`src/rtl/mobile_dial_ctrl.sv`:
```
// -----------------------------------------------------------------------------
// mobile_dial_ctrl
//
// Purpose:
//   Holds a small store of 4-bit dial digits and, on request, plays them out
//   one at a time over a valid/ready handshake. Consecutive digits are
//   separated by a programmable number of idle cycles.
//
// Parameters:
//   NUM_DIGITS  digits per dial sequence (1..16)
//   GAP_CYCLES  idle cycles between an accepted digit and the next offer (0..255)
//
// Optional feature (compile-time macro):
//   MOBILE_DIAL_BCD_CHECK_EN  when defined, a stored value above 9 is refused
//                             as it comes up for sending: err pulses and the
//                             sequence ends without done. When undefined,
//                             every value is sent unchanged and err stays 0.
//
// Ports:
//   clk         sole clock, rising edge
//   rst         asynchronous active-high reset
//   load_en     digit store write strobe (honoured only while idle)
//   load_idx    digit store write address
//   load_digit  digit value to store
//   start       single-cycle request to begin a sequence
//   abort       ends an active sequence without done
//   dig_ready   downstream sink accepts the offered digit
//   dig_valid   dig_out/dig_idx carry a valid digit
//   dig_out     current digit value (0 when not valid)
//   dig_idx     position of the current digit (0 when not valid)
//   busy        high in any state other than IDLE
//   done        one-cycle pulse when the last digit has been accepted
//   err         one-cycle pulse on a refused digit value
// -----------------------------------------------------------------------------
module mobile_dial_ctrl #(
  parameter int NUM_DIGITS = 10,
  parameter int GAP_CYCLES = 4
) (
  input  logic       clk,
  input  logic       rst,
  input  logic       load_en,
  input  logic [3:0] load_idx,
  input  logic [3:0] load_digit,
  input  logic       start,
  input  logic       abort,
  input  logic       dig_ready,
  output logic       dig_valid,
  output logic [3:0] dig_out,
  output logic [3:0] dig_idx,
  output logic       busy,
  output logic       done,
  output logic       err
);

  typedef enum logic [1:0] {
    IDLE = 2'd0,
    SEND = 2'd1,
    GAP  = 2'd2,
    DONE = 2'd3
  } state_t;

  localparam logic [3:0] LAST_IDX  = 4'(NUM_DIGITS - 1);
  localparam logic [4:0] NUM_DIG_W = 5'(NUM_DIGITS);
  localparam logic [7:0] GAP_LOAD  = 8'(GAP_CYCLES);

  state_t     r_state;
  state_t     w_state_nxt;
  logic [3:0] r_idx;
  logic [3:0] w_idx_nxt;
  logic [7:0] r_gap_cnt;
  logic [7:0] w_gap_cnt_nxt;

  // The store is always 16 deep so a 4-bit index never runs off the end;
  // entries at or above NUM_DIGITS are never written and stay at zero.
  logic [3:0] r_store [16];

  logic [3:0] w_cur_digit;
  logic       w_bad_digit;
  logic       w_accept;
  logic       w_load_ok;

  assign w_cur_digit = r_store[r_idx];
  assign w_load_ok   = load_en && (r_state == IDLE) && ({1'b0, load_idx} < NUM_DIG_W);

`ifdef MOBILE_DIAL_BCD_CHECK_EN
  // Checked combinationally while sitting in SEND, so the refused digit is
  // never presented as valid and the FSM leaves SEND on the following edge.
  assign w_bad_digit = (r_state == SEND) && (w_cur_digit > 4'd9);
`else
  assign w_bad_digit = 1'b0;
`endif

  // Outputs are decoded from registered state so an asynchronous reset
  // clears them immediately, without waiting for a clock edge.
  always_comb begin
    dig_valid = (r_state == SEND) && !w_bad_digit;
    dig_out   = dig_valid ? w_cur_digit : 4'd0;
    dig_idx   = dig_valid ? r_idx : 4'd0;
    busy      = (r_state != IDLE);
    // An abort landing on the completion cycle cancels the done pulse.
    done      = (r_state == DONE) && !abort;
    err       = w_bad_digit;
  end

  assign w_accept = dig_valid && dig_ready;

  always_comb begin
    w_state_nxt   = r_state;
    w_idx_nxt     = r_idx;
    w_gap_cnt_nxt = r_gap_cnt;
    case (r_state)
      IDLE: begin
        if (start) begin
          w_state_nxt   = SEND;
          w_idx_nxt     = 4'd0;
          w_gap_cnt_nxt = 8'd0;
        end
      end
      SEND: begin
        // Abort wins over a same-cycle accept: the beat still transfers on
        // the handshake, but the sequence ends here.
        if (abort || w_bad_digit) begin
          w_state_nxt   = IDLE;
          w_idx_nxt     = 4'd0;
          w_gap_cnt_nxt = 8'd0;
        end else if (w_accept) begin
          if (r_idx == LAST_IDX) begin
            w_state_nxt = DONE;
          end else begin
            w_idx_nxt = r_idx + 4'd1;
            if (GAP_CYCLES == 0) begin
              w_state_nxt = SEND;
            end else begin
              w_state_nxt   = GAP;
              w_gap_cnt_nxt = GAP_LOAD;
            end
          end
        end
      end
      GAP: begin
        if (abort) begin
          w_state_nxt   = IDLE;
          w_idx_nxt     = 4'd0;
          w_gap_cnt_nxt = 8'd0;
        end else if (r_gap_cnt <= 8'd1) begin
          // Counter is loaded with GAP_CYCLES, so leaving on the count of 1
          // gives exactly GAP_CYCLES idle cycles.
          w_state_nxt   = SEND;
          w_gap_cnt_nxt = 8'd0;
        end else begin
          w_gap_cnt_nxt = r_gap_cnt - 8'd1;
        end
      end
      DONE: begin
        w_state_nxt   = IDLE;
        w_idx_nxt     = 4'd0;
        w_gap_cnt_nxt = 8'd0;
      end
      default: begin
        w_state_nxt   = IDLE;
        w_idx_nxt     = 4'd0;
        w_gap_cnt_nxt = 8'd0;
      end
    endcase
  end

  always_ff @(posedge clk or posedge rst) begin
    if (rst) begin
      r_state   <= IDLE;
      r_idx     <= 4'd0;
      r_gap_cnt <= 8'd0;
    end else begin
      r_state   <= w_state_nxt;
      r_idx     <= w_idx_nxt;
      r_gap_cnt <= w_gap_cnt_nxt;
    end
  end

  // A load in the same cycle as start lands on this edge, ahead of the
  // first SEND cycle, so the sequence sees the new value.
  always_ff @(posedge clk or posedge rst) begin
    if (rst) begin
      for (int i = 0; i < 16; i++) begin
        r_store[i] <= 4'd0;
      end
    end else if (w_load_ok) begin
      r_store[load_idx] <= load_digit;
    end
  end

endmodule

```
`config.mk`:
```
export PLATFORM = ihp-sg13g2
export DESIGN_NAME = mobile_dial_ctrl
export DESIGN_NICKNAME = d
export VERILOG_FILES = /design/src/rtl/mobile_dial_ctrl.sv
export SDC_FILE = /design/constraint.sdc
export NUM_CORES = 1
export LEC_CHECK = 0
export BUFFER_PORTS_ARGS = -buffer_cell sg13g2_buf_2
export CORE_UTILIZATION = 55
export DETAILED_ROUTE_END_ITERATION = 10
export HOLD_SLACK_MARGIN = 0.03
export PLACE_DENSITY = 0.9
export SLEW_MARGIN = 20
export SYNTH_ARGS = -nofsm -noshare
export SYNTH_HDL_FRONTEND = slang
export SYNTH_SLANG_ARGS = --single-unit
```
`constraint.sdc`:
```
create_clock -name clk -period 1.7 [get_ports clk]
set_input_delay 0.34 -clock clk [delete_from_list [all_inputs] [get_ports clk]]
set_output_delay 0.34 -clock clk [all_outputs]
set_load 0.1 [all_outputs]
```
==> results.yml, run 1 <==
status:
  status: "finished clean"
timing:
  fin_crit_ns: 1.67
  drv_fanout: 0
  period_share_pct: 98.2
  hold_viol_final: 0
  report.final.slew_viol_count: 0
  tightest_slew_ns: 0.384
  rsz0062_at_grt: "true"
  skew_ns: 0.00613
  slew_headroom_pct: 84.7
  setup_viol: 0
  fmaxAchievable_ghz: 0.599
  layout_setup_ws_ns: 0.0313
critical_path:
  startpoint_type: "flip-flop"
  worstSetupEndpointType: "output pin"
  rrSetupSlack_ns: 0.47
  crit_end: "dig_out[0]"
  crit_cells: 6
  cp_cell_sequence: "buf_8, mux2_1, o21ai_1, a21o_1, a221oi_1, buf_16"
  rr_worst_depth: 5
  r2r_start: "r_state[1]"
  crit_fanout: 8
  worstSetupPathType: "reg2out"
  required_ns: 1.36
  crit_arrival_ns: 1.33
  slowest_delay_ns: 0.31
  startpoint: "r_idx[0]"
  crit_buf_inv: 2
  r2r_end: "r_store[39]"
  cp_slowest_cell: "a221oi_1"
  critPathTopFamily: "compound AO/OA/AOI/OAI gates"
floorplan:
  die_x_um: 133
  ioPinCount: 26
  coreArea_um2: 9160
  rows: 25
  start_util_pct: 57.2
  die_h_um: 133
  taps: 0
  die_area_um2: 17600
power_and_ir_drop:
  peakVddDrop_mv: 7.00
  cellPowerDensity_nw_per_um2: 829
  p_leak_nw: 249
yosys:
  synth_cell_type_count: 31
  yosysWarningCount: 1
  ys_seq_elements: 54
  syn_area_per_cell_um2: 19.3
  netlist_area_um2: 5240
  seq_area_frac_synth_pct: 50.5
  syn_nets: 286
  syn_inst: 272
cells_and_area:
  multiInputGateArea_um2: 2280
  diodes: 0
  layout_common_cells: "dfrbpq_1, mux2_1, buf_2"
  regArea_um2: 2650
  syn_to_final_growth_pct: 11.8
  final_util_pct: 64.0
  postLayoutCellArea_um2: 5860
  drive_gt1_share_pct: 16.8
  fill_cells: 427
  layout.nets: 329
  final_common_cell: "dfrbpq_1"
clock_tree:
  cts_buffer_depth: 2
  cts_inserted_buffers: 9
  path_clk_slew_ns: 0.05
  holdBufCountCts: 0
  cts_tree: "done"
  cts.sinks: 54
  cts_root_buffer: "buf_4"
  clk_latency_ns: 0.24
  htreeDepth: 3
min_path:
  hp-class: "reg2reg"
  hold_depth: 2
global_routing:
  antenna_found_initial: 0
  first_global_vias: 2203
  grt-ovfl-total: 0
  grt_max_degree: 9
  grt_util_all_layers_pct: 7.14
  grt_pass1_wl_um: 14200
detailed_routing:
  drc: 0
  firstDrtPassIters: 4
  route.antenna.remaining_nets: 0
  wl_per_cell_um: 27.8
  wl_um: 8750
  via_per_inst: 6.91
  drt-initial-drc-count: 184
  num_vias: 2176
placement:
  placed_area_um2: 5630
  pre_cts_ws_ns: 0.163
  gp_congestion: 0.482
  dp_hpwl_um: 6920
  port_buffers: 24
run:
  cap_violations: 0
==> routing by layer <==
layer / vias up / wire (um) / track usage (%)
Metal5: - / 0 / 0
Metal4: 0 / 296 / 0
Metal3: 59 / 3890 / 11.2
Metal1: 1108 / - / -
Metal2: 1009 / 4560 / 18.2
==> layout make-up <==
| type | count | area share (%) |
|---|---|---|
| Timing Repair Buffer | 52 | 11.6 |
| Sequential cell | 54 | 45.2 |
| Multi-Input combinational cell | 178 | 38.9 |
| Inverter | 19 | 1.76 |
| Clock buffer | 9 | 2.23 |
| Clock inverter | 2 | 0.186 |
| Tie cell | 1 | 0.124 |
==> through the flow <==
stage	total power, W	instances	hold WS, ns	TNS [ns]
6_report	0.00486	315	0.292	0
5_1_grt	0.00507	315	0.288	-0.226
4_1_cts	0.00484	315	0.292	-0.000882
3_5_place_dp	0.00435	302	0.277	0
3_3_place_gp	0.00429	302	0.267	0
2_1_floorplan	0.00391	272	0.253	-0.699
==> repair_timing <==
item / 4_1_cts / 5_1_grt
endpoints found under the setup margin: 1 / 4
endpoints found under the hold margin: 0 / 0
pin swaps: 1 / 2
setup buffers: 2 / 0
gates resized for setup: 6 / 4
gates cloned: 0 / 0
==> sequential cells by signal, indices dropped and copies added, names as in the netlist <==
register / count
r_gap_cnt: 8
r_state: 2
r_idx: 4
r_store: 40
==> worst min-delay path by stage <==
stage | start | end | slack (ns)
floorplan | r_gap_cnt[7] | r_gap_cnt[7] | 0.25
global placement | r_gap_cnt[7] | r_gap_cnt[7] | 0.27
detailed placement | r_gap_cnt[7] | r_gap_cnt[7] | 0.28
CTS | r_gap_cnt[7] | r_gap_cnt[7] | 0.29
global route | load_digit[3] | r_store[51] | 0.29
finish | r_gap_cnt[7] | r_gap_cnt[7] | 0.29
==> tightest hold or removal path: stages, from the launching register on <==
cell and delay (ns):
dfrbpq_1 0.19, inv_1 0.03, nor3_1 0.04
==> cell usage after synthesis, drive strengths merged <==
master | n | share of area [%]
a21o | 7 | 1.7
a21oi | 12 | 2.1
a221oi | 4 | 1.1
a22oi | 7 | 1.4
and2 | 3 | 0.52
and3 | 3 | 0.73
and4 | 4 | 1.1
buf | 20 | 4.0
dfrbpq | 54 | 50
inv | 19 | 2.0
mux2 | 48 | 17
mux4 | 4 | 2.9
nand2 | 8 | 1.1
nand2b | 8 | 1.4
nand3 | 15 | 2.6
nand3b | 2 | 0.48
nand4 | 5 | 1.0
nor2 | 12 | 1.8
nor2b | 3 | 0.59
nor3 | 9 | 1.8
nor4 | 2 | 0.42
o21ai | 17 | 2.9
or2 | 3 | 0.52
or3 | 2 | 0.48
tielo | 1 | 0.14
==> where the power goes <==
group	internal, W	switching, W
sequential	0.00240	0.000188
combinational	0.000893	0.000916
clock	0.000199	0.000263
==> cells by family after synthesis <==
logic type,count (synthesis),share of synthesized area [%]
and+or+nand+nor,79,14.6
DFF,54,50.5
muxes,52,19.5
AOI/OAI and AO/OA,47,9.28
buffers and inverters,39,5.96
other,1,0.139
Note: power is estimated with default switching activity, not from simulation.
==> run 2, diff against run 1 <==
--- a/config.mk
+++ b/config.mk
@@ -5,11 +5,12 @@
 export SDC_FILE = /design/constraint.sdc
 export NUM_CORES = 1
 export LEC_CHECK = 0
+export ABC_AREA = 1
 export BUFFER_PORTS_ARGS = -buffer_cell sg13g2_buf_2
 export CORE_UTILIZATION = 55
 export DETAILED_ROUTE_END_ITERATION = 10
 export HOLD_SLACK_MARGIN = 0.03
-export PLACE_DENSITY = 0.9
+export PLACE_DENSITY = 0.91
 export SLEW_MARGIN = 20
 export SYNTH_ARGS = -nofsm -noshare
 export SYNTH_HDL_FRONTEND = slang
==> results.yml, run 2 <==
floorplan:
  rows: 25
  ioPinCount: 26
  taps: 0
  coreArea_um2: 9120
  die_area_um2: 17400
  die_x_um: 132
  start_util_pct: 56.6
  die_h_um: 132
critical_path:
  crit_buf_inv: 3
  cp_cell_sequence: "inv_1, buf_1, nand3_1, nand2_1, nand3_1, a21oi_2, buf_16"
  slowest_delay_ns: 0.21
  crit_fanout: 8
  r2r_start: "r_state[1]"
  worstSetupEndpointType: "output pin"
  crit_arrival_ns: 1.29
  cp_slowest_cell: "dfrbpq_1"
  worstSetupPathType: "reg2out"
  required_ns: 1.36
  rr_worst_depth: 6
  r2r_end: "r_store[41]"
  crit_top_cell: "nand3_1"
  critPathTopFamily: "buffers and inverters"
  startpoint_type: "flip-flop"
  rrSetupSlack_ns: 0.39
detailed_routing:
  drt-initial-drc-count: 155
  via_per_inst: 6.23
  drc: 0
  wl_per_cell_um: 23.3
  wl_um: 9290
  firstDrtPassIters: 4
  route.antenna.remaining_nets: 0
  num_vias: 2486
min_path:
  min_from: "r_gap_cnt[7]"
  hold_depth: 2
  min_to: "r_gap_cnt[7]"
  hp-class: "reg2reg"
yosys:
  syn_inst: 359
  netlist_area_um2: 5160
  ys.flop_type: "dfrbpq_1"
  syn_nets: 373
  seq_area_frac_synth_pct: 51.3
  syn_area_per_cell_um2: 14.4
  synth_area_leader_cell: "dfrbpq_1"
  ys_seq_elements: 54
  synth.most_common_cell: "nand2_1"
  synth_common_cells: "nand2_1, dfrbpq_1, o21ai_1"
  yosysTopAreaCellShare_pct: 51.3
  yosysWarningCount: 1
  yosys-top-cells-area: "dfrbpq_1, nand2_1, o21ai_1"
  synth_cell_type_count: 22
placement:
  port_buffers: 24
  dp_hpwl_um: 7300
  dpl.cell_count: 388
  gp_congestion: 0.498
  pre_cts_ws_ns: 0.264
timing:
  layout_setup_ws_ns: 0.0733
  hold_viol_final: 0
  slew_headroom_pct: 83.7
  drv_fanout: 0
  fmaxAchievable_ghz: 0.615
  period_share_pct: 95.7
  skew_ns: 0.00652
  fin_setup_tns_ns: 0
  fin_crit_ns: 1.63
  tightest_slew_ns: 0.408
  report.final.slew_viol_count: 0
  setup_viol: 0
cells_and_area:
  diodes: 0
  final_common_cell: "nand2_1"
  layout_common_cells: "nand2_1, dfrbpq_1, o21ai_1"
  drive_gt1_share_pct: 13.5
  syn_to_final_growth_pct: 10.3
  largest_reg_flops: 40
  fin_cells: 399
  layout.nets: 413
  top_regs: "r_store (40), r_gap_cnt (8), r_idx (4)"
  top_register: "r_store"
global_routing:
  first_global_vias: 2361
  grt-ovfl-total: 0
  grt_pass1_wl_um: 14600
  grt_max_degree: 9
  grt_util_all_layers_pct: 7.27
  antenna_found_initial: 0
run:
  cap_violations: 0
clock_tree:
  cts.sinks: 54
  cts_tree: "done"
  clk_latency_ns: 0.23
  cts_buffer_depth: 2
  path_clk_slew_ns: 0.05
  cts_inserted_buffers: 9
  cts_root_buffer: "buf_4"
  htreeDepth: 3
status:
  status: "finished clean"
power_and_ir_drop:
  p_leak_nw: 246
  cellPowerDensity_nw_per_um2: 793
  peakVddDrop_mv: 8.57
-- run 2: cell types whose count changed in the layout (fill, tap and decap cells not counted), moves of 5 or more --
| cell | change |
|---|---|
| inv_1 | +11 |
| a22oi_1 | -7 |
| nand3_1 | +23 |
| nand2b_1 | +9 |
| a21o_1 | -7 |
| mux2_1 | -48 |
| o21ai_1 | +34 |
| nand4_1 | -5 |
| nor2b_1 | +10 |
| nor2_1 | +12 |
| nand2_1 | +74 |
-- run 2: final cells by class --
type,count,area [um^2]
repair buffers,46,515
multi-input cells,256,2200
clock buffers,9,131
inverters,31,174
fillers,467,3430
tie cells,1,7.26
flip-flops and latches,54,2650
clock inverters,2,10.9
-- run 2: timing repair --
item | CTS | global route
hold buffers | 0 | 0
setup buffers | 0 | 0
resized for setup | 0 | 11
setup endpoints to repair | 0 | 4
-- run 2: kinds of logic (layout without fill, tap and decap cells) --
logic type / Yosys count / in the layout / synth area share [%]
and+or+nand+nor: 187 / 187 / 29.6
xor gates and xnor gates: 3 / 3 / 0.844
AOI/OAI and AO/OA: 66 / 66 / 11.6
DFF: 54 / 54 / 51.3
buffers and inverters: 48 / 88 / 6.47
other: 1 / 1 / 0.141
-- run 2: worst max-delay path by stage --
| stage | startpoint | endpoint | cells after the start |
|---|---|---|---|
| floorplan | r_idx[1] | dig_out[0] | 8 |
| detailed placement | r_idx[0] | dig_out[1] | 8 |
| global placement | r_idx[0] | dig_out[1] | 8 |
| global route | r_idx[1] | dig_out[1] | 9 |
| finish | r_idx[1] | dig_out[1] | 7 |
| CTS | r_idx[0] | dig_out[2] | 10 |
-- run 2: power by group --
group	internal, W	switching, W
logic	0.000568	0.000924
registers	0.00237	0.000197
clock network	0.000199	0.000253
total	0.00313	0.00137
-- run 2: worst reg2reg max path, stage by stage, from the launching register on --
cell,delay [ns]
dfrbpq_1,0.21
nor2_1,0.11
inv_1,0.13
nor2b_2,0.13
and2_1,0.15
nand3_1,0.28
o21ai_1,0.16
-- run 2: through the flow --
stage | power, W | hold slack (ns) | utilization [%] | instance area [um^2]
2_1_floorplan | 0.00356 | 0.259 | - | 5160
3_3_place_gp | 0.00395 | 0.267 | 60.2 | 5490
3_5_place_dp | 0.00401 | 0.272 | 60.2 | 5490
4_1_cts | 0.00445 | 0.285 | 61.8 | 5630
5_1_grt | 0.00472 | 0.297 | 62.4 | 5690
6_report | 0.00451 | 0.284 | 62.4 | 5690
-- run 2: routing by layer --
layer | GRT usage (%) | wire length [um]
Metal5 | 0 | 41
Metal4 | 0 | 418
Metal3 | 12.0 | 4130
Metal2 | 17.8 | 4700
